--- src/rtl/rolfmobile99_pkg.sv ---
// rolfmobile99_pkg: shared constants for the rolfmobile99 pad map and debounce default
package rolfmobile99_pkg;
  localparam int DEFAULT_DEBOUNCE_CYCLES = 16;
  localparam int N_IO = 8;
  localparam int CLK_BIT = 7;
  localparam int RST_BIT = 6;
  localparam int XNOR_A_BIT = 5;
  localparam int XNOR_B_BIT = 4;
endpackage

--- src/rtl/rolfmobile99_debounce_ch.sv ---
// rolfmobile99_debounce_ch: one channel of 2-flop sync, persistence counter, level and edge flops
// Edge flops built only when ROLFMOBILE99_DEBOUNCE_EDGE_EN is defined.
module rolfmobile99_debounce_ch #(
  parameter int DEBOUNCE_CYCLES = 16,
  localparam int CNT_W = $clog2(DEBOUNCE_CYCLES + 1)
) (
  input  logic clk,
  input  logic reset,
  input  logic raw,
  output logic level,
  output logic rise,
  output logic fall
);
  logic s1, s2, chg, term, accept;
  logic [CNT_W-1:0] cnt;
  always_comb begin
    chg = s2 != level;
    term = cnt == CNT_W'(DEBOUNCE_CYCLES - 1);
    accept = chg && term;
  end
  always_ff @(posedge clk) begin
    if (reset) begin
      s1 <= 1'b0;
      s2 <= 1'b0;
      level <= 1'b0;
      cnt <= '0;
    end else begin
      s1 <= raw;
      s2 <= s1;
      cnt <= (chg && !term) ? cnt + 1'b1 : '0;
      if (accept) level <= s2;
    end
  end
`ifdef ROLFMOBILE99_DEBOUNCE_EDGE_EN
  always_ff @(posedge clk) begin
    if (reset) begin
      rise <= 1'b0;
      fall <= 1'b0;
    end else begin
      rise <= accept && s2;
      fall <= accept && !s2;
    end
  end
`else
  assign rise = 1'b0;
  assign fall = 1'b0;
`endif
endmodule

--- src/rtl/rolfmobile99_debounce.sv ---
// rolfmobile99_debounce: synchronised, debounced pad inputs feeding the XNOR stage
// Optional rise/fall pulses via ROLFMOBILE99_DEBOUNCE_EDGE_EN.
module rolfmobile99_debounce
  import rolfmobile99_pkg::*;
#(
  parameter int N_CH = 2,
  parameter int DEBOUNCE_CYCLES = DEFAULT_DEBOUNCE_CYCLES
) (
  input  logic            clk,
  input  logic            reset,
  input  logic [N_CH-1:0] raw_in,
  output logic [N_CH-1:0] level_out,
  output logic [N_CH-1:0] rise_out,
  output logic [N_CH-1:0] fall_out
);
  for (genvar i = 0; i < N_CH; i++) begin : g_ch
    rolfmobile99_debounce_ch #(.DEBOUNCE_CYCLES(DEBOUNCE_CYCLES)) u_ch (
      .clk(clk),
      .reset(reset),
      .raw(raw_in[i]),
      .level(level_out[i]),
      .rise(rise_out[i]),
      .fall(fall_out[i])
    );
  end
endmodule

--- config.mk ---
export PLATFORM = asap7
export DESIGN_NAME = rolfmobile99_debounce
export DESIGN_NICKNAME = d
export VERILOG_FILES = /design/src/rtl/rolfmobile99_pkg.sv /design/src/rtl/rolfmobile99_debounce_ch.sv /design/src/rtl/rolfmobile99_debounce.sv
export SDC_FILE = /design/constraint.sdc
export NUM_CORES = 1
export LEC_CHECK = 0
export ABC_AREA = 1
export BUFFER_PORTS_ARGS = -buffer_cell BUFx2_ASAP7_75t_R
export CAP_MARGIN = 5
export CORE_MARGIN = 1
export CORE_UTILIZATION = 57
export CORNER = TC
export DETAILED_ROUTE_END_ITERATION = 16
export GPL_TIMING_DRIVEN = 0
export PLACE_DENSITY_LB_ADDON = 0.25
export SLEW_MARGIN = 15
export SYNTH_ARGS = -nofsm -noshare
export SYNTH_HDL_FRONTEND = slang
export SYNTH_SLANG_ARGS = --single-unit
--- constraint.sdc ---
# times in ps, capacitances in fF
create_clock -name clk -period 270 [get_ports clk]
set_input_delay 40.5 -clock clk [delete_from_list [all_inputs] [get_ports clk]]
set_output_delay 40.5 -clock clk [all_outputs]
set_load 1 [all_outputs]
--- asap7_excerpts/config.mk ---
# Excerpt of asap7/config.mk
# A value set with ?= is a default, which the design's own settings replace.
export DONT_USE_CELLS          = *x1p*_ASAP7* *xp*_ASAP7*
export DONT_USE_CELLS          += SDF* ICG*
export IO_PLACER_H             ?= M4
export IO_PLACER_V             ?= M5
export PLACE_DENSITY ?= 0.60
export MIN_ROUTING_LAYER       ?= M2
export MIN_CLK_ROUTING_LAYER   ?= M4
export MAX_ROUTING_LAYER       ?= M7
--- asap7_excerpts/tech.lef ---
# Excerpt of asap7/lef/asap7_tech_1x_201209.lef
LAYER M2
  TYPE ROUTING ;
  DIRECTION HORIZONTAL ;
  WIDTH 0.018 ;
  PITCH 0.045 0.036 ;
END M2
LAYER M3
  TYPE ROUTING ;
  DIRECTION VERTICAL ;
  PITCH 0.036 ;
  WIDTH 0.018 ;
END M3
LAYER M4
  TYPE ROUTING ;
  DIRECTION HORIZONTAL ;
  PITCH 0.048 ;
  WIDTH 0.024 ;
END M4
LAYER M5
  TYPE ROUTING ;
  DIRECTION VERTICAL ;
  PITCH 0.048 ;
  WIDTH 0.024 ;
END M5
LAYER M6
  TYPE ROUTING ;
  DIRECTION HORIZONTAL ;
  PITCH 0.064 ;
  WIDTH 0.032 ;
END M6
LAYER M7
  TYPE ROUTING ;
  DIRECTION VERTICAL ;
  PITCH 0.064 ;
  WIDTH 0.032 ;
  TYPE ROUTING ;
  DIRECTION VERTICAL ;
END M7
# Excerpt of asap7/lef/asap7sc7p5t_28_R_1x_220121a.lef
SITE asap7sc7p5t
  CLASS CORE ;
  SIZE 0.054 BY 0.270 ;
END asap7sc7p5t
--- asap7_excerpts/setRC.tcl ---
# Excerpt of asap7/setRC.tcl
# Resistance in kohm and capacitance in fF, per um of wire. Final timing uses extracted values instead.
set_layer_rc -layer M2 -resistance 4.62311E-02 -capacitance 1.84542E-01
set_layer_rc -layer M3 -resistance 3.63251E-02 -capacitance 1.53955E-01
set_layer_rc -layer M4 -resistance 2.03083E-02 -capacitance 1.89434E-01
set_layer_rc -layer M5 -resistance 1.93005E-02 -capacitance 1.71593E-01
set_layer_rc -layer M6 -resistance 1.18619E-02 -capacitance 1.76146E-01
set_layer_rc -layer M7 -resistance 1.25311E-02 -capacitance 1.47030E-01
set_wire_rc -signal -resistance 3.23151E-02 -capacitance 1.73323E-01
set_wire_rc -clock -resistance 5.13971E-02 -capacitance 1.44549E-01
--- asap7_excerpts/cells.lib ---
/* Parts of the Liberty data used for synthesis and timing (excerpt, values as in the source).
   Cells: for some kinds of gate, the type with the most total area after synthesis of run 1. It
   also covers part of the worst setup path after synthesis of run 1. Delay tables are given for
   some arcs of that path, cut to the rows and columns near its slews and loads. All files have the
   units and conditions of the first. Everything else is left out. */
/* asap7/lib/NLDM/asap7sc7p5t_SEQ_RVT_TT_nldm_220123.lib */
library (asap7sc7p5t_SEQ_RVT_TT_nldm_220123) {
  delay_model : table_lookup;
  capacitive_load_unit (1,ff);
  leakage_power_unit : "1pW";
  time_unit : "1ps";
  voltage_unit : "1V";
  nom_temperature : 25;
  nom_voltage : 0.7;
  operating_conditions (PVT_0P7V_25C) {
    process : 1;
    temperature : 25;
    voltage : 0.7;
  }
  lu_table_template (delay_template_7x7) {
    variable_1 : input_net_transition;
    variable_2 : total_output_net_capacitance;
  }
  cell (DFFHQNx1_ASAP7_75t_R) {
    area : 0.2916;
    leakage_power () {
      value : 229.737;
    }
    pin (QN) {
      direction : output;
      function : "IQN";
      timing () {
        related_pin : "CLK";
        timing_sense : non_unate;
        timing_type : rising_edge;
        cell_rise (delay_template_7x7) {
          index_1 ("5, 10");
          index_2 ("2.88, 5.76");
          values ( \
            "59.6949, 73.0025", \
            "61.4278, 74.7336" \
          );
        }
      }
    }
    pin (CLK) {
      direction : input;
      capacitance : 0.474736;
      rise_capacitance : 0.474467;
      fall_capacitance : 0.474736;
    }
    pin (D) {
      direction : input;
      capacitance : 0.558822;
      rise_capacitance : 0.558822;
      fall_capacitance : 0.555706;
    }
    ff (IQN,IQNN) {
      clocked_on : "CLK";
      next_state : "!D";
    }
  }
}
/* asap7/lib/NLDM/asap7sc7p5t_SIMPLE_RVT_TT_nldm_211120.lib.gz */
library (asap7sc7p5t_SIMPLE_RVT_TT_nldm_211120) {
  lu_table_template (delay_template_7x7_x1) {
    variable_1 : input_net_transition;
    variable_2 : total_output_net_capacitance;
  }
  cell (NAND2x1_ASAP7_75t_R) {
    area : 0.08748;
    pin (Y) {
      direction : output;
      function : "(!A) + (!B)";
      timing () {
        related_pin : "A";
        timing_sense : negative_unate;
        timing_type : combinational;
        cell_fall (delay_template_7x7_x1) {
          index_1 ("20, 40");
          index_2 ("0.72, 1.44, 2.88");
          values ( \
            "10.6367, 13.1409, 17.5877", \
            "13.2224, 16.3091, 21.5071" \
          );
        }
      }
    }
    pin (A) {
      direction : input;
      capacitance : 0.990183;
      rise_capacitance : 0.990183;
      fall_capacitance : 0.953971;
    }
    pin (B) {
      direction : input;
      capacitance : 0.990331;
      rise_capacitance : 0.988843;
      fall_capacitance : 0.990331;
    }
  }
  cell (NAND3x2_ASAP7_75t_R) {
    area : 0.2916;
    leakage_power () {
      value : 233.971;
    }
    pin (Y) {
      direction : output;
      function : "(!A) + (!B) + (!C)";
      timing () {
        related_pin : "A";
        timing_sense : negative_unate;
        timing_type : combinational;
        cell_rise (delay_template_7x7_x1) {
          index_1 ("20, 40");
          index_2 ("2.88, 5.76, 11.52");
          values ( \
            "18.3944, 24.4955, 36.3726", \
            "24.3837, 31.6093, 43.3951" \
          );
        }
      }
    }
    pin (A) {
      direction : input;
      capacitance : 2.64384;
      rise_capacitance : 2.63564;
      fall_capacitance : 2.64384;
    }
    pin (B) {
      direction : input;
      capacitance : 2.58437;
      rise_capacitance : 2.58437;
      fall_capacitance : 2.48256;
    }
    pin (C) {
      direction : input;
      capacitance : 2.38467;
      rise_capacitance : 2.38467;
      fall_capacitance : 2.26772;
    }
  }
  cell (NOR2x1_ASAP7_75t_R) {
    area : 0.08748;
    pin (Y) {
      direction : output;
      function : "(!A * !B)";
      timing () {
        related_pin : "B";
        timing_sense : negative_unate;
        timing_type : combinational;
        cell_rise (delay_template_7x7_x1) {
          index_1 ("10, 20");
          index_2 ("0.72, 1.44");
          values ( \
            "9.71345, 12.7294", \
            "12.2779, 15.8252" \
          );
        }
      }
    }
    pin (A) {
      direction : input;
      capacitance : 1.00136;
      rise_capacitance : 0.963743;
      fall_capacitance : 1.00136;
    }
    pin (B) {
      direction : input;
      capacitance : 1.01718;
      rise_capacitance : 1.01718;
      fall_capacitance : 1.01471;
    }
  }
  cell (NOR2x2_ASAP7_75t_R) {
    area : 0.1458;
    leakage_power () {
      value : 164.126;
    }
    pin (Y) {
      direction : output;
      function : "(!A * !B)";
      timing () {
        related_pin : "A";
        timing_sense : negative_unate;
        timing_type : combinational;
        cell_fall (delay_template_7x7_x1) {
          index_1 ("40, 80, 160");
          index_2 ("2.88, 5.76");
          values ( \
            "21.9103, 27.9938", \
            "29.2631, 37.7358", \
            "39.7277, 51.1371" \
          );
        }
      }
    }
    pin (A) {
      direction : input;
      capacitance : 1.93079;
      rise_capacitance : 1.86264;
      fall_capacitance : 1.93079;
    }
    pin (B) {
      direction : input;
      capacitance : 2.05083;
      rise_capacitance : 2.05083;
      fall_capacitance : 2.04352;
    }
  }
  cell (XOR2x2_ASAP7_75t_R) {
    area : 0.16038;
    leakage_power () {
      value : 239.295;
    }
    pin (Y) {
      direction : output;
      function : "(A * !B) + (!A * B)";
    }
    pin (A) {
      direction : input;
      capacitance : 0.920837;
      rise_capacitance : 0.839147;
      fall_capacitance : 0.920837;
    }
    pin (B) {
      direction : input;
      capacitance : 0.972031;
      rise_capacitance : 0.972031;
      fall_capacitance : 0.964337;
    }
  }
}
# The excerpt's cells in the synthesized netlist of run 1
# synth_cell_usage
lib_cell	n	area_um2
DFFHQNx1	16	4.666
NOR2x2	6	0.875
XOR2x2	4	0.642
NAND3x2	2	0.583
NOR2x1	6	0.525
NAND2x1	3	0.262
types not in the excerpt (10)	35	2.931
all cells	72	10.483

# Cell delays on the worst setup path before layout of run 1
# OpenSTA, ideal clock, no wires.
# synth_path_start
path_type	register -> register
launch_clk_at_ps	0.0
# synth_path_arcs
lib_cell	pins	edge_in_out	input_transition_ps	fanout	load_cap_fF	cell_delay_ps
DFFHQNx1	CLK -> QN	rise -> rise	0.0	4	4.57	65.8
NOR2x2	A -> Y	rise -> fall	51.0	3	4.52	27.8
NAND3x2	A -> Y	fall -> rise	29.5	4	3.02	21.6
NAND2x1	A -> Y	rise -> fall	30.9	2	2.03	16.9
NOR2x1	B -> Y	fall -> rise	18.5	1	0.56	11.1
# synth_path_end
t_arrival_ps	143.1
t_required_ps	249.5
path_slack_ps	106.4

==> metrics.md, run 1 <==
| Metric | Value |
|---|---|
| Initial DRC count | `12` |
| Top FF cell, synth | `DFFHQNx1` |
| Cell Count, Final, Fillers Out | `roughly 110` |
| Hold Violations, Final | `0` |
| Finished Core Util | `0.715` |
| Minimum clock period after layout | `slightly above 200 ps` |
| RSZ-0062 raised after global routing | `no` |
| Post-Syn Area | `10.5 um^2` |
| Post-synth top area share | `0.445` |
| IO Count | `10` |
| Clock Root Buffer | `BUFx2` |
| Critical Path Start Type | `flip-flop` |
| Initial Util | `0.615` |
| Top cells by count, synth | `DFFHQNx1 (16), INVx1 (9)` |
| Clk sinks | `16` |
| Sw Share | `0.224` |
| Comb pwr share | `0.052` |
| Clk Latency, worst-skew pair | `44 ps` |
| Total of max-cap violations | `0` |
| Clock Tree Buf Depth | `2` |
| Hold Buf Count CTS | `0` |
| Synth area leaders | `DFFHQNx1 (45%), NOR2x2 (8.3%), XOR2x2 (6.1%)` |
| Fin crit share | `0.755` |
| Area Overhead vs Synth | `16.3%` |
| # rows | `15` |
| Yosys warns | `1` |
| Vias after detailed routing | `521` |
| Count of different cell masters after synthesis | `16` |
| Slew Limit Fails | `0` |
| NetSw | `about 0.027 mW` |
| Share of cells above drive strength 1 | `0.393` |
| Largest area contributor in the netlist | `DFFHQNx1` |
| Class of the worst hold path | `in -> reg` |
| FMAX | `just under 5000 MHz` |
| Worst Skew | `around 2.7 ps` |
| Synth Area per Inst | `around 0.15 um^2` |
| Dpl hpwl | `~90 um` |
| CTS Buf Count | `3` |
| Via/cell ratio | `4.57` |
| Post-Syn Instances | `72` |
| CTS tree | `done` |
| Grt ovf | `0` |
| PwrDens | `9700 nW/um^2` |
| Htree depth | `1` |
| Worst slew pin tran | `approximately 56 ps` |
| Sequential power share | `0.605` |
| Clk slew on worst S/H paths | `29 ps` |
| Nets | `just under 90` |
| Port-buffer cells | `5` |
| Hold Slack | `between 10 and 15 ps` |
| Clock share of power | `0.344` |
| Postcts setup bufs | `0` |
| Drt drc | `0` |
| Cts repair resizes | `0` |
| Status | `completed` |
| Crit-path max FO | `3` |
| Setup TNS Final | `0 ps` |
| Seq/Total Area, Yosys | `0.445` |
| Share of flip-flops with an asynchronous set or reset | `0` |
| CP endpoint kind | `primary output` |
| WP data required | `approximately 230 ps` |
| DP Area | `about 12 um^2` |
| Gr usage total | `0.0407` |
| Setup WS post-layout | `66.2 ps` |
| Max-slew headroom | `0.825` |
| Yosys reg bits | `16` |
| Pint | `approximately 0.092 mW` |
| Worst IR drop on VDD | `about 2.5 mV` |
| Die width | `roughly 6.3 um` |
| Placement-stage worst setup slack | `between 90 and 100 ps` |
| Leak Pwr | `about 10 nW` |
| Pre-antenna DRT Iters | `2` |
| Global-route wire length before repair | `between 200 and 250 um` |
| GPL Wtd Cong | `a little under 0.5` |
| Finish-stage setup viols | `0` |
| Cells after DPL | `between 100 and 150` |
| Pin count of the biggest net entering global routing | `10` |
| Design area | `approximately 12 um^2` |
| Vias in the first global route | `just over 500` |
| Top-count cell post-synth | `DFFHQNx1` |
| CP arrival | `between 150 and 200 ps` |
| Total Power | `~0.12 mW` |
| Number of nets with antenna violations after routing | `0` |
| Routed Wire Length | `roughly 110 um` |
| Die H | `roughly 6.3 um` |
| Die area | `between 30 and 40 um^2` |
| Critical path class | `reg -> out` |
| Core Region | `17.1 um^2` |
| N_diodes | `0` |
| Per-cell routed wire length | `1.00 um` |
[power groups by stage]
stage,clock network [mW],registers [mW],logic [mW]
after floorplan,0,0.0744,0.00464
after global placement,0,0.0745,0.00599
after detailed placement,0,0.0745,0.00603
after CTS,0.0411,0.0715,0.00604
after global routing,0.0434,0.0715,0.00639
final,0.0406,0.0715,0.00609
[registers in the layout, indices dropped and copies added, names as in the netlist]
signal           count
g_ch.u_ch.cnt       10
g_ch.u_ch.s1         2
g_ch.u_ch.level      2
g_ch.u_ch.s2         2
[critical path, cell delays in order (launching register included)]
cell      delay (ps)
DFFHQNx1          67
INVx1             13
BUFx2             21
BUFx2             19
[metal layers]
metal  global-route usage  share of wire  vias up  wire, um
M1                      -              -      224         -
M5                 0.0211          0.026        0         3
M3                 0.0743           0.50       24        57
M2                 0.0854           0.40      265        46
M7                      0              0        -         0
M6                      0              0        0         0
M4                 0.0196          0.070        8         8
[final cells by class]
class	count	area [um^2]
fill	86	4.87
inverter	9	0.394
timing repair buffer	5	0.365
clock buffer	4	0.335
tie	4	0.175
sequential	16	4.67
buffer	6	0.437
multi-input combinational	40	4.94
tap	30	0.875
[cells by family after synthesis]
logic type / Yosys count / synth area share
simple gates: 30 / 0.330
other cells: 1 / 0.00417
xor+xnor: 7 / 0.111
flops: 16 / 0.445
compound gates: 3 / 0.0306
buf+inv: 15 / 0.0793
[worst paths after layout]
path                                          start                 end  slack [ps]  depth (start not counted)
worst max-delay path             g_ch[0].u_ch.level        level_out[0]          66                          3
worst min-delay path                      raw_in[1]     g_ch[1].u_ch.s1          13                          2
worst max register to register  g_ch[0].u_ch.cnt[0]  g_ch[0].u_ch.level         101                          4
worst min register to register      g_ch[1].u_ch.s1     g_ch[1].u_ch.s2          42                          1
[cells in the final DEF (no fill, tap or decap)]
cell type / Yosys / routed
OAI21x1: 2 / 2
NAND2x1: 3 / 3
NOR3x1: 1 / 1
AO21x1: 1 / 1
NOR2x1: 6 / 6
DFFHQNx1: 16 / 16
AND3x1: 6 / 6
INVx1: 9 / 9
AND2x2: 6 / 6
XOR2x1: 1 / 1
BUFx4f: 0 / 1
BUFx2: 6 / 14
XOR2x2: 4 / 4
NAND3x2: 2 / 2
NOR2x2: 6 / 6
XNOR2x1: 2 / 2
TIELOx1: 1 / 4
(Power assumes the default switching activity.)
==> run 2, diff against run 1 <==
ABC_AREA = 0   (was 1)
CORE_UTILIZATION = 53   (was 57)
clock period = 190 ps   (was 270 ps; I/O delays follow)
==> run 2 against run 1 <==
  * First-iteration DRC count decreased by 25%
  * Global-route usage increased by 0.39 points
  * Die area decreased by 6.3%
  * Non-clock buffer count increased by 5
  * Via count decreased by 2.1%
  * Area after synthesis decreased by 16%
  * Core utilization decreased by 0.31 points
  * Sequential share of layout area increased by 4.6 points
  * Critical path type unchanged
  * Highest routed layer unchanged
==> metrics.md, run 2 <==
| Metric | Value |
|---|---|
| Pin count of the biggest net entering global routing | `11` |
| Post-Syn Instances | `between 60 and 70` |
| Seq. cell area | `between 4 and 5 um^2` |
| CTS tree | `done` |
| Post-Syn Area | `roughly 9 um^2` |
| Top FF cell, synth | `DFFHQNx1` |
| PwrDens | `15400 nW/um^2` |
| NetSw | `~0.037 mW` |
| GPL Wtd Cong | `just under 0.5` |
| Via/cell ratio | `around 4.8` |
| CTS Buf Count | `3` |
| Top-count cell post-synth | `DFFHQNx1` |
| Vias after detailed routing | `between 500 and 600` |
| Leak Pwr | `approximately 9.6 nW` |
| Synth Area per Inst | `approximately 0.14 um^2` |
| Hold_sp | `reset` |
| CP arrival | `150 ps` |
| Critical R2R Launch | `g_ch[1].u_ch.cnt[0]` |
| Commonest cells after routing, fill and taps aside | `BUFx2 (17), DFFHQNx1 (16), AND3x1 (10), INVx1 (5)` |
| Hold Violations, Final | `0` |
| Routed M2 length | `between 40 and 50 um` |
| Grt ovf | `0` |
| R2R depth | `3` |
| Per-cell routed wire length | `1.07 um` |
| RSZ-0062 raised after global routing | `no` |
| Setup TNS Final | `0 ps` |
| Total of max-cap violations | `0` |
| Fin crit share | `0.940` |
| Port-buffer cells | `5` |
| Finish-stage setup viols | `0` |
| Register-to-register setup slack | `between 10 and 15 ps` |
| Vias in the first global route | `between 500 and 600` |
| Drt drc | `0` |
| Clk sinks | `16` |
| Max-slew headroom | `0.819` |
| M3 WL | `around 55 um` |
| Yosys warns | `1` |
| Max reg flops | `10` |
| Hold worst-path end | `g_ch[0].u_ch.s2` |
| IO Count | `10` |
| Comb pwr share | `0.053` |
| Initial Util | `0.578` |
| Count of different cell masters after synthesis | `14` |
| Pre-antenna DRT Iters | `2` |
| Reg2reg end | `g_ch[1].u_ch.level` |
| Slew Limit Fails | `0` |
| Htree depth | `1` |
| Critical Path Start Type | `flip-flop` |
| Clock Tree Buf Depth | `2` |
| Area Overhead vs Synth | `23.1%` |
| WP data required | `162 ps` |
| Yosys reg bits | `16` |
| Worst Skew | `3.15 ps` |
| Worst slew pin tran | `58.0 ps` |
| Number of nets with antenna violations after routing | `0` |
| Post-synth top area share | `0.527` |
| Share of cells above drive strength 1 | `0.367` |
| Clk Latency, worst-skew pair | `between 40 and 50 ps` |
| Seq/Total Area, Yosys | `0.527` |
| Area occupied by multi-input gates | `3.48 um^2` |
| Dpl hpwl | `~84 um` |
| # rows | `14` |
| Minimum clock period after layout | `~180 ps` |
| Status | `completed` |
| Commonest non-fill, non-tap cell in the layout | `BUFx2` |
| Die area | `approximately 37 um^2` |
| Top cells by count, synth | `DFFHQNx1 (16), AND3x1 (10), BUFx2 (6)` |
| Global-route wire length before repair | `about 200 um` |
| Routed Wire Length | `between 100 and 150 um` |
| Clk slew on worst S/H paths | `29 ps` |
| N_diodes | `0` |
| Critical path class | `reg -> out` |
| CP endpoint kind | `primary output` |
| Largest area contributor in the netlist | `DFFHQNx1` |
| Hold Crit Depth | `3` |
| Class of the worst hold path | `in -> reg` |
| Die width | `6.09 um` |
| Share of flip-flops with an asynchronous set or reset | `0` |
| Finished Core Util | `0.711` |
| Clock share of power | `0.342` |
| Core Region | `15.3 um^2` |
| Reg with most FFs | `g_ch.u_ch.cnt` |
| Sw Share | `0.218` |
| # fillers | `79` |
| DR top layer | `M5` |
| Worst IR drop on VDD | `~4.3 mV` |
| Initial DRC count | `9` |
| Clock Root Buffer | `BUFx2` |
| Die H | `between 6 and 7 um` |
| FMAX | `~5600 MHz` |
| Pint | `~0.13 mW` |
| Cts repair resizes | `0` |
| Nets | `between 80 and 90` |
| Sequential power share | `0.606` |
| DR WL M4 | `around 8 um` |
| Synth area leaders | `DFFHQNx1 (53%), AND3x1 (9.9%), XOR2x2 (5.4%)` |
| Gr usage total | `0.0446` |
| Crit-path max FO | `2` |
[run 2: cell types whose count changed in the layout (fill, tap and decap cells not counted), moves of 2 or more]
cell / change
AND3x1: +4
OR3x1: +2
BUFx2: +3
NAND3x2: -2
OA211x2: +2
NOR2x1: -4
AND2x2: -2
BUFx3: +2
XNOR2x1: -2
OR4x1: +2
OAI21x1: +2
NOR2x2: -6
INVx1: -4
[run 2: layout make-up]
class                   count  share of cell area
multi-input cells          34               0.320
tie cells                   4              0.0161
inverters                   5              0.0201
well taps                  28              0.0750
repair buffers             10              0.0696
plain buffers               6              0.0402
clock buffers               4              0.0308
flip-flops and latches     16               0.428
[run 2: through the flow]
step	worst slack (ps)	std cells	cell area (um^2)	hold WS (ps)	total power [mW]
6_report	11.4	107	10.9	10.2	0.168
5_1_grt	4.63	107	10.9	8.30	0.172
4_1_cts	10.2	107	10.9	9.24	0.168
3_5_place_dp	10.0	98	10.2	46.3	0.114
3_3_place_gp	10.8	98	10.2	45.2	0.113
2_1_floorplan	16.2	65	8.98	24.0	0.112
[run 2: repair_timing]
item,in CTS,in global routing
setup endpoints to repair,2,0
hold endpoints to repair,4,0
hold buffers,3,0
setup buffers,2,0
[run 2: logic make-up after synthesis]
kind of cell | count (synthesis) | synth area share
compound gates | 6 | 0.0791
xor+xnor | 4 | 0.0741
other cells | 1 | 0.00494
buf+inv | 11 | 0.0741
simple gates | 24 | 0.241
flops | 16 | 0.527
[run 2: power by group through the flow]
stage,Combinational [mW],Sequential [mW],Clock (mW)
5_1_grt,0.00923,0.102,0.0613
3_3_place_gp,0.00754,0.106,0
4_1_cts,0.00864,0.102,0.0579
3_5_place_dp,0.00766,0.106,0
2_1_floorplan,0.00599,0.106,0
6_report,0.00882,0.102,0.0574
[run 2: critical path: stages, from the launching register on]
cell      delay [ps]
DFFHQNx1          59
INVx1             10
BUFx2             19
BUFx2             19
[run 2: worst max-delay path by stage]
stage,slack (ps),endpoint,startpoint
floorplan,16,g_ch[1].u_ch.level,g_ch[1].u_ch.cnt[0]
global placement,11,g_ch[1].u_ch.level,g_ch[1].u_ch.cnt[0]
detailed placement,10,g_ch[1].u_ch.level,g_ch[1].u_ch.cnt[0]
CTS,10,level_out[0],g_ch[0].u_ch.level
global route,5,level_out[0],g_ch[0].u_ch.level
finish,11,level_out[0],g_ch[0].u_ch.level
[run 2: layer usage]
layer  vias to the layer above  GRT usage
M1                         226          -
M5                           0     0.0206
M6                           0          0
M3                          17     0.0888
M7                           -          0
M4                           8     0.0260
M2                         259     0.0842
==> run 3, diff against run 2 <==
ABC_AREA = 1   (was 0)
CORE_UTILIZATION = 55   (was 53)
==> run 3 against run 2 <==
  * Core utilization is 0.77 points higher
  * Routed wire length grew 3.5%
  * Worst hold slack gained 6.9 ps
  * Flip-flop and latch count did not move
  * Highest routed layer unchanged
==> metrics.md, run 3 (synthesis gave the netlist of run 1 again) <==
| Metric | Value |
|---|---|
| Reg with most FFs | `g_ch.u_ch.cnt` |
| Share of cells above drive strength 1 | `0.427` |
| Fin crit share | `0.953` |
| Initial DRC count | `3` |
| Die area | `just over 40 um^2` |
| Cells after DPL | `between 100 and 150` |
| Grt M2 use | `0.0757` |
| Area Overhead vs Synth | `20.0%` |
| CTS Buf Count | `3` |
| Status | `completed` |
| Via/cell ratio | `~4.3` |
| Nets | `94` |
| Per-cell routed wire length | `1.00 um` |
| Clock Tree Buf Depth | `2` |
| Dpl hpwl | `approximately 90 um` |
| Reg2reg end | `g_ch[0].u_ch.cnt[3]` |
| Crit-path max FO | `3` |
| IO Count | `10` |
| Routed Wire Length | `119 um` |
| Clk Latency, worst-skew pair | `roughly 43 ps` |
| Critical R2R Launch | `g_ch[0].u_ch.cnt[0]` |
| Die H | `around 6.4 um` |
| Core Region | `17.5 um^2` |
| Gr usage total | `0.0387` |
| Critical path class | `reg -> out` |
| M3 global-route usage | `0.0698` |
| Most Crowded Layer GR | `M2` |
| Worst slew pin tran | `approximately 56 ps` |
| Max reg flops | `10` |
| Port-buffer cells | `5` |
| Vias after detailed routing | `approximately 500` |
| WP data required | `162 ps` |
| Max-slew headroom | `0.824` |
| PwrDens | `between 10000 and 15000 nW/um^2` |
| M4 Use GR | `0.0245` |
| Cts repair resizes | `0` |
| Clock Root Buffer | `BUFx2` |
| Total of max-cap violations | `0` |
| RSZ-0062 raised after global routing | `no` |
| # fillers | `78` |
| Global-route wire length before repair | `about 200 um` |
| Pin count of the biggest net entering global routing | `10` |
| Clk sinks | `16` |
| Minimum clock period after layout | `181 ps` |
| DR WL M4 | `roughly 6 um` |
| Routed M2 length | `~48 um` |
| CTS tree | `done` |
| Finished Core Util | `0.719` |
| GPL Wtd Cong | `0.489` |
| Htree depth | `1` |
| # rows | `15` |
| Hold Violations, Final | `0` |
| Critical Path Start Type | `flip-flop` |
| Class of the worst hold path | `in -> reg` |
| CP arrival | `approximately 150 ps` |
| R2R depth | `4` |
| Setup WS post-layout | `between 8 and 9 ps` |
| Drt drc | `0` |
| M3 WL | `approximately 60 um` |
| CP endpoint kind | `primary output` |
| Vias in the first global route | `approximately 500` |
| Grt ovf | `0` |
| Die width | `between 6 and 7 um` |
| Worst Skew | `roughly 2.7 ps` |
| Finish-stage setup viols | `0` |
| Slew Limit Fails | `0` |
| Crit path from | `g_ch[1].u_ch.level` |
| FMAX | `between 5000 and 6000 MHz` |
| Cell Count, Final, Fillers Out | `between 100 and 150` |
| Register-to-register setup slack | `about 18 ps` |
| Worst IR drop on VDD | `3.84 mV` |
| Initial Util | `0.599` |
| Clk slew on worst S/H paths | `29 ps` |
| Hold Crit Depth | `3` |
| N_diodes | `0` |
| Pre-antenna DRT Iters | `2` |
| Commonest cells after routing, fill and taps aside | `BUFx2 (17), DFFHQNx1 (16), INVx1 (9)` |
| Setup crit end | `level_out[1]` |
| Commonest non-fill, non-tap cell in the layout | `BUFx2` |
| Number of nets with antenna violations after routing | `0` |
| Leak Pwr | `10.6 nW` |
| Setup TNS Final | `0 ps` |
| Placement-stage worst setup slack | `approximately 16 ps` |
[run 3: worst max-delay path, stage by stage, from the launching register on]
cell	delay (ps)
DFFHQNx1	61
INVx1	11
BUFx2	19
BUFx2	18
[run 3: worst min path at each step]
stage / from / to / slack, ps
CTS: raw_in[0] / g_ch[0].u_ch.s1 / 0.5
finish: reset / g_ch[0].u_ch.s2 / 17
global route: raw_in[1] / g_ch[1].u_ch.s1 / 15
detailed placement: g_ch[1].u_ch.s1 / g_ch[1].u_ch.s2 / 46
global placement: g_ch[1].u_ch.s1 / g_ch[1].u_ch.s2 / 45
floorplan: reset / g_ch[0].u_ch.s2 / 24
[run 3: timing repair]
item / in CTS / in global routing
hold endpoints to repair: 0 / 3
hold buffers: 0 / 3
setup endpoints to repair: 0 / 2
setup buffers: 0 / 2
[run 3: where the power goes]
part / internal (mW) / switching [mW] / total (mW)
Combinational: 0.00497 / 0.00468 / 0.00966
Clock: 0.0259 / 0.0314 / 0.0572
Sequential: 0.100 / 0.00138 / 0.102
Total: 0.131 / 0.0374 / 0.168
[run 3: per-layer routing]
layer | vias to the layer above | part of all wire
M1 | 234 | -
M2 | 258 | 0.40
M3 | 15 | 0.50
M4 | 8 | 0.050
M5 | 0 | 0.034
M6 | 0 | 0
M7 | - | 0
[run 3: final cells by class]
cell class	instances	area, um^2	share of cell area
well taps	30	0.875	0.0695
inverters	9	0.394	0.0313
multi-input cells	40	4.94	0.393
tie cells	4	0.175	0.0139
flip-flops and latches	16	4.67	0.371
clock buffers	4	0.335	0.0267
repair buffers	10	0.758	0.0603
plain buffers	6	0.437	0.0348
[run 3: through the flow]
stage | total power [mW] | hold WS [ps] | cell area, um^2
finish | 0.168 | 17.1 | 12.6
global route | 0.173 | 15.3 | 12.6
CTS | 0.168 | 0.466 | 12.2
detailed placement | 0.114 | 46.3 | 11.9
global placement | 0.114 | 45.4 | 11.9
floorplan | 0.112 | 24.0 | 10.6
